--- config.mk ---
export PLATFORM = asap7
export DESIGN_NAME = booth_pdt_accum
export DESIGN_NICKNAME = d
export VERILOG_FILES = /design/src/rtl/booth_pdt_accum.sv
export SDC_FILE = /design/constraint.sdc
export NUM_CORES = 1
export LEC_CHECK = 0
export ABC_AREA = 1
export BUFFER_PORTS_ARGS = -buffer_cell BUFx2_ASAP7_75t_R
export CORE_ASPECT_RATIO = 1.4
export CORE_MARGIN = 1.5
export CORE_UTILIZATION = 45
export CORNER = BC
export CTS_BUF_LIST = BUFx8_ASAP7_75t_R
export CTS_CLUSTER_DIAMETER = 40
export DETAILED_ROUTE_END_ITERATION = 6
export HOLD_SLACK_MARGIN = 10.0
export PLACE_DENSITY_LB_ADDON = 0.08
export SLEW_MARGIN = 15
export SYNTH_ARGS = -nofsm -noshare
export SYNTH_HDL_FRONTEND = slang
export SYNTH_SLANG_ARGS = --single-unit
--- constraint.sdc ---
# times in ps, capacitances in fF
create_clock -name clk -period 630 [get_ports clk]
set_input_delay 126 -clock clk [delete_from_list [all_inputs] [get_ports clk]]
set_output_delay 126 -clock clk [all_outputs]
set_load 2 [all_outputs]
--- src/rtl/booth_pdt_accum.sv ---
// Multiply-accumulate back end: captures each Booth product on the rising edge of
// `over` and sums it into a wide signed accumulator. Define BOOTH_ACC_SAT_EN to clamp on overflow.
module booth_pdt_accum #(
   parameter int ACC_W = 24,
   parameter int CNT_W = 8
) (
   input  logic                    clk,
   input  logic                    reset,
   input  logic signed [15:0]      pdt,
   input  logic                    over,
   input  logic                    clr,
   output logic signed [ACC_W-1:0] acc,
   output logic                    acc_valid,
   output logic [CNT_W-1:0]        count,
   output logic                    ovf
);

   logic                    overDly_q, overDly_d;
   logic signed [15:0]      pReg_q, pReg_d;
   logic                    pVld_q, pVld_d;
   logic signed [ACC_W-1:0] acc_q, acc_d;
   logic [CNT_W-1:0]        count_q, count_d;
   logic                    ovf_q, ovf_d;
   logic                    accValid_q, accValid_d;

   logic                    capture;
   logic signed [ACC_W-1:0] pExt;
   logic signed [ACC_W-1:0] sum;
   logic                    ovfNow;

`ifdef BOOTH_ACC_SAT_EN
   localparam logic signed [ACC_W-1:0] ACC_MAX = {1'b0, {(ACC_W-1){1'b1}}};
   localparam logic signed [ACC_W-1:0] ACC_MIN = {1'b1, {(ACC_W-1){1'b0}}};
`endif

   assign capture = over && !overDly_q;
   assign pExt    = ACC_W'(pReg_q);
   assign sum     = acc_q + pExt;
   assign ovfNow  = (acc_q[ACC_W-1] == pExt[ACC_W-1]) && (sum[ACC_W-1] != acc_q[ACC_W-1]);

   always_comb begin
      overDly_d  = over;
      pVld_d     = capture;
      pReg_d     = capture ? pdt : pReg_q;
      acc_d      = acc_q;
      count_d    = count_q;
      ovf_d      = ovf_q;
      accValid_d = 1'b0;
      // clr wins over the add stage but leaves the capture stage untouched
      if (clr) begin
         acc_d   = '0;
         count_d = '0;
         ovf_d   = 1'b0;
      end else if (pVld_q) begin
`ifdef BOOTH_ACC_SAT_EN
         if (ovfNow)
            acc_d = acc_q[ACC_W-1] ? ACC_MIN : ACC_MAX;
         else
            acc_d = sum;
`else
         acc_d = sum;
`endif
         if (count_q != {CNT_W{1'b1}})
            count_d = count_q + CNT_W'(1);
         ovf_d      = ovf_q | ovfNow;
         accValid_d = 1'b1;
      end
   end

   // overDly resets high so a level already present at release is not counted
   always_ff @(posedge clk) begin
      if (reset) begin
         overDly_q  <= 1'b1;
         pReg_q     <= '0;
         pVld_q     <= 1'b0;
         acc_q      <= '0;
         count_q    <= '0;
         ovf_q      <= 1'b0;
         accValid_q <= 1'b0;
      end else begin
         overDly_q  <= overDly_d;
         pReg_q     <= pReg_d;
         pVld_q     <= pVld_d;
         acc_q      <= acc_d;
         count_q    <= count_d;
         ovf_q      <= ovf_d;
         accValid_q <= accValid_d;
      end
   end

   assign acc       = acc_q;
   assign acc_valid = accValid_q;
   assign count     = count_q;
   assign ovf       = ovf_q;

endmodule

# Word level (Yosys, flattened, before mapping)
# Index checks and enable logic that the tools add are counted.
dict set report totals {
  inputBits 20
  elab_cells 19
  out_inout_bits 34
  register_bits 52
}
dict set report classes {
  bitwise_logic 1
  addsub 2
  n_reduce_logical 5
  n_mux 1
  n_eq_ne 3
}
# op n
set ops {}
lappend ops {{$add 24x16->24} 1}
lappend ops {{$add 8x1->8 const B} 1}
lappend ops {{$ne 8x8->1 const B} 1}
lappend ops {{$logic_and 1x1->1} 2}
lappend ops {{$reduce_and 2->1} 1}
lappend ops {{$reduce_or 2->1} 1}
lappend ops {{$eq 1x1->1} 1}
lappend ops {{$logic_not 1->1} 1}
lappend ops {{$mux 1} 1}
lappend ops {{$ne 1x1->1} 1}
lappend ops {{$or 1x1->1} 1}

# Depth between registers and ports, before layout
# Gate-level depths: netlist of the first run.
dict set report logic_depth {
  word_depth 4
  depth_mapped 11
  ltp_nobuf 11
}

# Worst setup path after synthesis of the first run
# Ideal clock, no wire load.
dict set report synth_timing {
  path_type {input to register}
  start {input reset}
  end {register acc_q[13] (netlist: acc[13])}
  arrival_time_ps 216.6
  setup_ps 15.1
  path_buffers 1
  path_stages 5
  slack_ps 398.4
  required_time_ps 614.9
  cell_sequence {NOR2x1 AND2x2 BUFx2 AO21x1 OA21x2}
}
dict set report synth_via {
  elab_chain_len 1
}
# item line_no
set synth_lines {}
lappend synth_lines {{start, declared} 8} ;# input logic reset,
lappend synth_lines {{$reduce_or 2->1 (no line)} --}
lappend synth_lines {{end signal, assigned} 76} ;# acc_q <= '0;
lappend synth_lines {{end signal, assigned} 84} ;# acc_q <= acc_d;
lappend synth_lines {{end, declared} 21} ;# logic signed [ACC_W-1:0] acc_q, acc_d;
# No other way between the ends.
# A chain may end at the register's enable or synchronous reset.

# Final worst setup path of the first run
dict set report layout_timing {
  start {input reset}
  end {register acc_q[19] (netlist: acc[19])}
}
# The elaborated chain is that of the path after synthesis.

==> results.py, run 1 <==
metrics = {
    "outcome": {
        "status": "finished, final reports clean",
    },
    "route": {
        "wl_per_cell_um": 1.70,
        "viasPerCell": 6.17,
        "m4_length_um": 61,
        "route.m3.wl_um": 525,
        "drt_wl_total_um": 1010,
        "m2_length_um": 383,
        "drc_errors": 0,
        "first_pass_iters": 3,
        "drt_iter0_drc": 40,
        "num_vias": 3660,
        "postRouteAntennaNets": 0,
    },
    "power_and_ir_drop": {
        "p_sw_share_pct": 28.1,
        "p_leak_nw": 41.3,
        "power.switching_uw": 72.7,
        "power.density_nw_per_um2": 4190,
        "p_int_uw": 186,
        "clkPwrFrac_pct": 34.7,
        "ir_worst_vdd_mv": 1.56,
        "p_comb_share_pct": 13.4,
        "pwr-share-seq_pct": 51.8,
    },
    "logic_synthesis": {
        "async_flop_share_pct": 0,
        "ys_types": 33,
        "synthesis.area_um2": 54.7,
        "synth.avg_cell_area_um2": 0.122,
        "ys.flop_type": "DFFHQNx1",
        "ys_top_cells_by_area": "DFFHQNx1 (28%), AOI21x1 (8.7%), AO21x1 (6.6%)",
        "yosysSeqAreaShare_pct": 27.7,
        "yosysTopAreaCell": "DFFHQNx1",
        "synth_seq_cells": 52,
        "synth_nets": 470,
        "ys_warn_count": 1,
        "netlist.area_leader.share_pct": 27.7,
        "postSynthCellCount": 449,
    },
    "die": {
        "die_area_um2": 198,
        "rows": 47,
        "start_util_pct": 46.4,
        "die_h_um": 16.0,
        "core_um2": 118,
        "die_x_um": 12.3,
        "ios": 54,
    },
    "global_route": {
        "busiest_layer": "M3",
        "grt_pass1_wl_um": 1690,
        "grt_pass1_vias": 3663,
        "grt_overflow": 0,
        "grt_max_degree": 34,
        "grt_use_total_pct": 6.46,
        "m4_usage_pct": 1.85,
        "groute.layer.m2.usage_pct": 13.1,
        "grtUsagem3_pct": 13.9,
    },
    "layout": {
        "postLayoutCellArea_um2": 61.7,
        "area_growth_pct": 12.8,
        "multiInputGateArea_um2": 35.6,
        "mostFrequentLayoutCells": "INVx1 (58), BUFx2 (53), DFFHQNx1 (52)",
        "fillers": 683,
        "ff_latch_area_um2": 15.2,
        "nets": 519,
        "final_core_util_pct": 52.4,
        "drive_gt1_share_pct": 38.1,
        "diodes": 0,
        "layout_commonest_cell": "INVx1",
    },
    "clock_tree": {
        "htree_levels": 2,
        "cts.sinks": 52,
        "cts.reportedPaths.clkPinSlew_ps": 16,
        "cts_tree": "done",
        "postCtsSetupBuffers": 0,
        "cts_hold_buf": 0,
        "clockRootBuffer": "BUFx8",
        "clk_latency_ps": 40,
        "cts_buffers": 5,
        "cts.path.max_buffers": 2,
        "cts_resized": 0,
    },
    "sta": {
        "fin_skew_ps": 3.37,
        "worst_slack_ps": 355,
        "drv_slew": 0,
        "min_period_ps": 275,
        "rsz0062_at_grt": "false",
        "tightestPinTransition_ps": 218,
        "hold_viol_final": 0,
        "relSlewSlack_pct": 31.8,
        "fin_crit_sh_pct": 43.7,
        "setup_tns_ps": 0,
        "fmax_mhz": 3630,
        "setup_viol": 0,
    },
    "worst_setup_path": {
        "required_ps": 657,
        "worstPathMaxFanout": 25,
        "reg2reg_depth": 4,
        "crit_type": "input pin to flip-flop",
        "end_kind": "flip-flop",
        "cp.arrival_ps": 302,
        "r2r_slack_ps": 355,
        "cp-start-kind": "input pin",
    },
    "place": {
        "dpl.hpwl_um": 808,
        "finalWeightedCongestion": 0.531,
        "post-place-ws_ps": 311,
        "port_buffers": 53,
        "placed_cell_area_um2": 60.3,
    },
    "job": {
        "maxCapViolCount": 0,
    },
    "hold_path": {
        "holdCritPathClass": "flip-flop to flip-flop",
        "hold-path-cell-count": 1,
    },
}
[worst max-delay path, stage by stage]
cell and delay (ps):
BUFx2 15, NOR2x1 61, INVx1 58, AO21x1 28
AOI21x1 10
[metal layers]
| metal | vias to the layer above | part of all wire, % |
|---|---|---|
| M1 | 1525 | - |
| M2 | 1983 | 38 |
| M3 | 119 | 52 |
| M4 | 33 | 6.0 |
| M5 | 0 | 3.8 |
| M6 | 0 | 0 |
| M7 | - | 0 |
[flip-flops by register name, summed over array words and instances (netlist names)]
name	cells
acc_valid	1
pReg_q	16
pVld_q	1
count	8
ovf	1
overDly_q	1
acc	24
[power by group through the flow]
stage	Clock (mW)	Sequential (mW)	Combinational, mW
floorplan	0	0.137	0.0306
CTS	0.0913	0.134	0.0350
finish	0.0899	0.134	0.0348
global placement	0	0.139	0.0346
global route	0.0946	0.134	0.0365
detailed placement	0	0.139	0.0349
[cells by family (layout without fill, tap and decap cells)]
family          after synthesis  in the layout  share of synthesized area [%]
simple gates                134            134                           24.0
compound gates              145            145                           28.1
fa+ha+maj                     2              2                          0.613
xor+xnor                     41             41                           12.4
flops                        52             52                           27.7
buf+inv                      75            125                           7.25
[final cells by class]
type,count,share of cell area (%)
Inverter,64,4.82
Clock buffer,5,1.42
Multi-Input combinational cell,322,57.6
Timing Repair Buffer,53,6.26
Clock inverter,3,0.874
Sequential cell,52,24.6
Tap cell,94,4.44
[Yosys cell counts (all sizes together), types with 4 or more instances]
master / count
AND2: 27
AND3: 8
AO21: 41
AOI21: 41
BUF: 11
DFFHQN: 52
INV: 64
NAND2: 45
NOR2: 43
NOR3: 4
OA21: 29
OA211: 17
OAI21: 15
OR2: 5
XNOR2: 25
XOR2: 16
[worst paths after layout]
path | endpoint | start
max | acc[19] | reset
min | count[1] | count[1]
max reg2reg | acc[12] | pVld_q
min reg2reg | count[1] | count[1]
[metrics by stage]
| stage | power, mW | hold slack [ps] | std cells |
|---|---|---|---|
| finish | 0.259 | 43.8 | 593 |
| global placement | 0.173 | 43.2 | 585 |
| global route | 0.266 | 45.9 | 593 |
| detailed placement | 0.174 | 44.1 | 585 |
| CTS | 0.261 | 44.4 | 593 |
| floorplan | 0.168 | 42.3 | 449 |
(Power assumes the default switching activity.)
==> run 2: changes to the inputs <==
==> constraint.sdc (replaced) <==
# times in ps, capacitances in fF
create_clock -name clk -period 230 [get_ports clk]
set_input_delay 46 -clock clk [delete_from_list [all_inputs] [get_ports clk]]
set_output_delay 46 -clock clk [all_outputs]
set_load 2 [all_outputs]
==> results.py, run 2 (synthesis gave the netlist of run 1 again) <==
metrics = {
    "outcome": {
        "status": "finished, final reports clean",
    },
    "sta": {
        "fin_crit_sh_pct": 93.1,
        "fmax_mhz": 4670,
        "relSlewSlack_pct": 68.3,
        "min_period_ps": 214,
        "setup_tns_ps": 0,
        "rsz0062_at_grt": "false",
        "drv_slew": 0,
        "worst_slack_ps": 15.8,
        "tightestPinTransition_ps": 101,
        "hold_viol_final": 0,
        "setup_viol": 0,
        "fin_skew_ps": 3.57,
        "timing.hold.ws_ps": 18.1,
    },
    "worst_setup_path": {
        "crit_type": "flip-flop to flip-flop",
        "end_kind": "flip-flop",
        "reg2reg_depth": 9,
        "cp.arrival_ps": 240,
        "worstPathMaxFanout": 4,
        "worstReg2RegStart": "pReg_q[5]",
        "crit_family": "compound AO/OA/AOI/OAI gates",
        "cp-start-kind": "flip-flop",
        "cpPeakStageDelay_ps": 53,
        "required_ps": 256,
        "crit_chain": "XNOR2x1 > NOR2x2 > NAND2x2 > NOR2x1 > OAI21x1 > AOI21x1 > NOR3x1 > OAI21x1 > AOI21x1",
        "path_buf_inv": 0,
        "r2r_slack_ps": 16,
        "r2r-end": "acc[23]",
        "path_depth": 9,
        "crit_slowest_cell": "DFFHQNx1",
    },
    "route": {
        "route.m3.wl_um": 585,
        "num_vias": 3731,
        "wl_per_cell_um": 1.76,
        "drt_iter0_drc": 34,
        "m4_length_um": 66,
        "first_pass_iters": 2,
        "drt_wl_total_um": 1070,
        "postRouteAntennaNets": 0,
        "viasPerCell": 6.15,
        "drc_errors": 0,
        "m2_length_um": 389,
    },
    "die": {
        "die_area_um2": 198,
        "die_x_um": 12.3,
        "rows": 47,
        "die_h_um": 16.0,
        "core_um2": 118,
        "ios": 54,
        "start_util_pct": 46.4,
    },
    "place": {
        "port_buffers": 53,
        "post-place-ws_ps": 15.4,
        "placed_cell_area_um2": 61.7,
        "dpl.hpwl_um": 847,
        "finalWeightedCongestion": 0.530,
    },
    "layout": {
        "largest_register_ffs": 24,
        "fillers": 688,
        "mostFrequentLayoutCells": "INVx1 (58), BUFx2 (53), DFFHQNx1 (52)",
        "ff_latch_area_um2": 15.2,
        "diodes": 0,
        "postLayoutCellArea_um2": 62.9,
        "nets": 533,
        "area_growth_pct": 15.0,
        "multiInputGateArea_um2": 35.6,
        "drive_gt1_share_pct": 39.8,
        "layout_commonest_cell": "INVx1",
    },
    "job": {
        "maxCapViolCount": 0,
    },
    "hold_path": {
        "holdCritPathClass": "input pin to flip-flop",
        "min_from": "reset",
        "holdPathEnd": "pVld_q",
        "hold-path-cell-count": 2,
    },
    "clock_tree": {
        "cts.path.max_buffers": 2,
        "cts_tree": "done",
        "cts.reportedPaths.clkPinSlew_ps": 17,
        "clk_latency_ps": 40,
        "postCtsSetupBuffers": 0,
        "clockRootBuffer": "BUFx8",
        "cts_buffers": 5,
        "cts.sinks": 52,
        "htree_levels": 2,
        "cts_resized": 0,
        "cts_hold_buf": 0,
    },
    "global_route": {
        "grt_max_degree": 34,
        "grt_overflow": 0,
        "grt_use_total_pct": 6.78,
        "grt_pass1_wl_um": 1770,
        "grt_pass1_vias": 3804,
    },
    "power_and_ir_drop": {
        "power.density_nw_per_um2": 11400,
        "p_leak_nw": 43.3,
        "ir_worst_vdd_mv": 5.07,
    },
}
==> run 2: power breakdown <==
part	internal [mW]	total, mW	leakage [nW]	switching (mW)
sequential	0.351	0.361	8.52	0.0102
combinational	0.0511	0.106	33.8	0.0553
clock	0.124	0.249	1.04	0.125
total	0.526	0.717	43.3	0.191
==> run 2: final cells by class <==
type,count,share of cell area [%]
flip-flops and latches,52,24.1
inverters,64,4.73
multi-input cells,322,56.6
well taps,94,4.36
repair buffers,67,8.28
clock inverters,2,0.278
clock buffers,6,1.67
==> run 2: metal layers <==
layer | track usage [%] | part of all wire, % | vias to the layer above
M4 | 1.67 | 6.2 | 31
M2 | 13.6 | 36 | 2025
M1 | - | - | 1552
M5 | 1.71 | 2.4 | 0
M3 | 15.5 | 55 | 123
M6 | 0 | 0 | 0
M7 | 0 | 0 | -
==> run 2: worst max path at each step <==
stage	from	slack, ps	to
6_report	pReg_q[5]	16	acc[23]
5_1_grt	acc[1]	7	acc[16]
4_1_cts	pReg_q[12]	18	acc[19]
3_5_place_dp	count[1]	15	count[3]
3_3_place_gp	acc[1]	19	acc[12]
2_1_floorplan	acc[1]	14	acc[12]
==> run 2: per-stage QoR <==
step	utilization [%]	total power, mW	cells
6_report	53.4	0.717	607
3_3_place_gp	52.3	0.479	599
3_5_place_dp	52.3	0.480	599
5_1_grt	53.4	0.735	607
4_1_cts	53.4	0.722	607
2_1_floorplan	-	0.459	449
==> run 3: changes to the inputs <==
--- a/config.mk
+++ b/config.mk
@@ -16,6 +16,7 @@
 export DETAILED_ROUTE_END_ITERATION = 6
 export HOLD_SLACK_MARGIN = 10.0
 export PLACE_DENSITY_LB_ADDON = 0.08
+export REMOVE_ABC_BUFFERS = 1
 export SLEW_MARGIN = 15
 export SYNTH_ARGS = -nofsm -noshare
 export SYNTH_HDL_FRONTEND = slang
==> results.py, run 3 (synthesis gave the netlist of run 1 again) <==
metrics = {
    "die": {
        "start_util_pct": 46.4,
        "die_h_um": 16.0,
        "die_area_um2": 198,
        "ios": 54,
        "die_x_um": 12.3,
        "core_um2": 118,
        "rows": 47,
    },
    "global_route": {
        "grt_pass1_vias": 3728,
        "grt_pass1_wl_um": 1730,
        "grt_max_degree": 34,
        "grt_use_total_pct": 6.65,
        "grt_overflow": 0,
    },
    "clock_tree": {
        "cts_hold_buf": 0,
        "cts_tree": "done",
        "cts.sinks": 52,
        "clk_latency_ps": 39,
        "cts_buffers": 5,
        "cts.reportedPaths.clkPinSlew_ps": 17,
        "cts_resized": 0,
        "clockRootBuffer": "BUFx8",
        "postCtsSetupBuffers": 0,
        "cts.path.max_buffers": 2,
        "htree_levels": 2,
    },
    "worst_setup_path": {
        "end_kind": "flip-flop",
        "cp-start-kind": "flip-flop",
        "crit_slowest_cell": "DFFHQNx1",
        "r2r_slack_ps": 16,
        "required_ps": 260,
        "crit_family": "compound AO/OA/AOI/OAI gates",
        "crit_chain": "NOR2x1 > FAx1 > AOI21x1 > NAND3x1 > NAND2x1 > AOI21x1 > OAI21x1 > AOI21x1 > AOI21x1 > AOI21x1",
        "worstPathMaxFanout": 3,
        "crit_type": "flip-flop to flip-flop",
        "crit_top_cell": "AOI21x1",
        "cpPeakStageDelay_ps": 42,
        "cp.arrival_ps": 244,
        "path_buf_inv": 0,
    },
    "sta": {
        "worst_slack_ps": 15.6,
        "drv_slew": 0,
        "fin_crit_sh_pct": 93.2,
        "tightestPinTransition_ps": 87.2,
        "fin_skew_ps": 3.29,
        "rsz0062_at_grt": "false",
        "hold_viol_final": 0,
        "min_period_ps": 214,
        "timing.hold.ws_ps": 16.0,
        "setup_viol": 0,
        "relSlewSlack_pct": 72.7,
        "fmax_mhz": 4660,
    },
    "route": {
        "first_pass_iters": 4,
        "drt_iter0_drc": 53,
        "route.m3.wl_um": 578,
        "num_vias": 3703,
        "viasPerCell": 6.08,
        "drt_wl_total_um": 1060,
        "wl_per_cell_um": 1.74,
        "drc_errors": 0,
        "postRouteAntennaNets": 0,
        "m4_length_um": 55,
        "m2_length_um": 388,
    },
    "layout": {
        "layout_commonest_cell": "INVx1",
        "drive_gt1_share_pct": 39.8,
        "multiInputGateArea_um2": 35.6,
        "largest_register_ffs": 24,
        "mostFrequentLayoutCells": "INVx1 (59), BUFx2 (53), DFFHQNx1 (52)",
        "ff_latch_area_um2": 15.2,
        "fillers": 668,
        "nets": 535,
        "diodes": 0,
        "area_growth_pct": 15.0,
    },
    "place": {
        "finalWeightedCongestion": 0.509,
        "dpl.hpwl_um": 848,
        "post-place-ws_ps": 14.4,
        "port_buffers": 53,
    },
    "power_and_ir_drop": {
        "pwr-share-seq_pct": 51.6,
        "p_int_uw": 509,
        "power.switching_uw": 191,
        "power.density_nw_per_um2": 11100,
        "power_uw": 700,
        "p_sw_share_pct": 27.3,
        "clkPwrFrac_pct": 33.1,
        "p_comb_share_pct": 15.4,
        "ir_worst_vdd_mv": 5.17,
        "p_leak_nw": 43.4,
    },
    "hold_path": {
        "holdCritPathClass": "input pin to flip-flop",
    },
    "job": {
        "maxCapViolCount": 0,
    },
    "outcome": {
        "status": "finished, final reports clean",
    },
}
-- run 3: final cells by class --
| cell class | instances | area share [%] |
|---|---|---|
| clock buffers | 5 | 1.39 |
| clock inverters | 3 | 0.371 |
| inverters | 64 | 4.73 |
| multi-input cells | 322 | 56.6 |
| flip-flops and latches | 52 | 24.1 |
| well taps | 94 | 4.36 |
| repair buffers | 69 | 8.46 |
-- run 3: worst register-to-register path, stage delays in order (launching register included) --
cell      delay, ps
DFFHQNx1         42
NOR2x1           14
FAx1             28
AOI21x1          18
NAND3x1          20
NAND2x1          13
AOI21x1          18
OAI21x1          18
AOI21x1          14
AOI21x1           9
AOI21x1          11
-- run 3: layer usage --
| metal | part of all wire, % | GRT usage (%) |
|---|---|---|
| M2 | 37 | 12.8 |
| M3 | 55 | 15.3 |
| M4 | 5.2 | 1.67 |
| M5 | 3.5 | 2.03 |
| M6 | 0 | 0 |
| M7 | 0 | 0 |
-- run 3: power groups by stage --
| stage | combinational (mW) | clock [mW] | sequential [mW] |
|---|---|---|---|
| global placement | 0.107 | 0 | 0.373 |
| CTS | 0.108 | 0.238 | 0.361 |
| floorplan | 0.0781 | 0 | 0.378 |
| detailed placement | 0.108 | 0 | 0.373 |
| global route | 0.112 | 0.244 | 0.361 |
| finish | 0.107 | 0.232 | 0.361 |
-- run 3: through the flow --
stage / util, % / cells / TNS, ps / instance area [um^2]
after floorplan: - / 438 / -52.2 / 53.7
after global placement: 52.4 / 601 / 0 / 61.8
after detailed placement: 52.4 / 601 / 0 / 61.8
after CTS: 53.4 / 609 / 0 / 62.9
after global routing: 53.4 / 609 / 0 / 62.9
final: 53.4 / 609 / 0 / 62.9
-- run 3: path summary, 6_finish.rpt --
path,cells past startpoint,endpoint,start
worst max register to register,10,acc[20],pReg_q[0]
worst max-delay path,10,acc[20],pReg_q[0]
worst min-delay path,2,pVld_q,reset
worst min register to register,1,count[1],count[1]
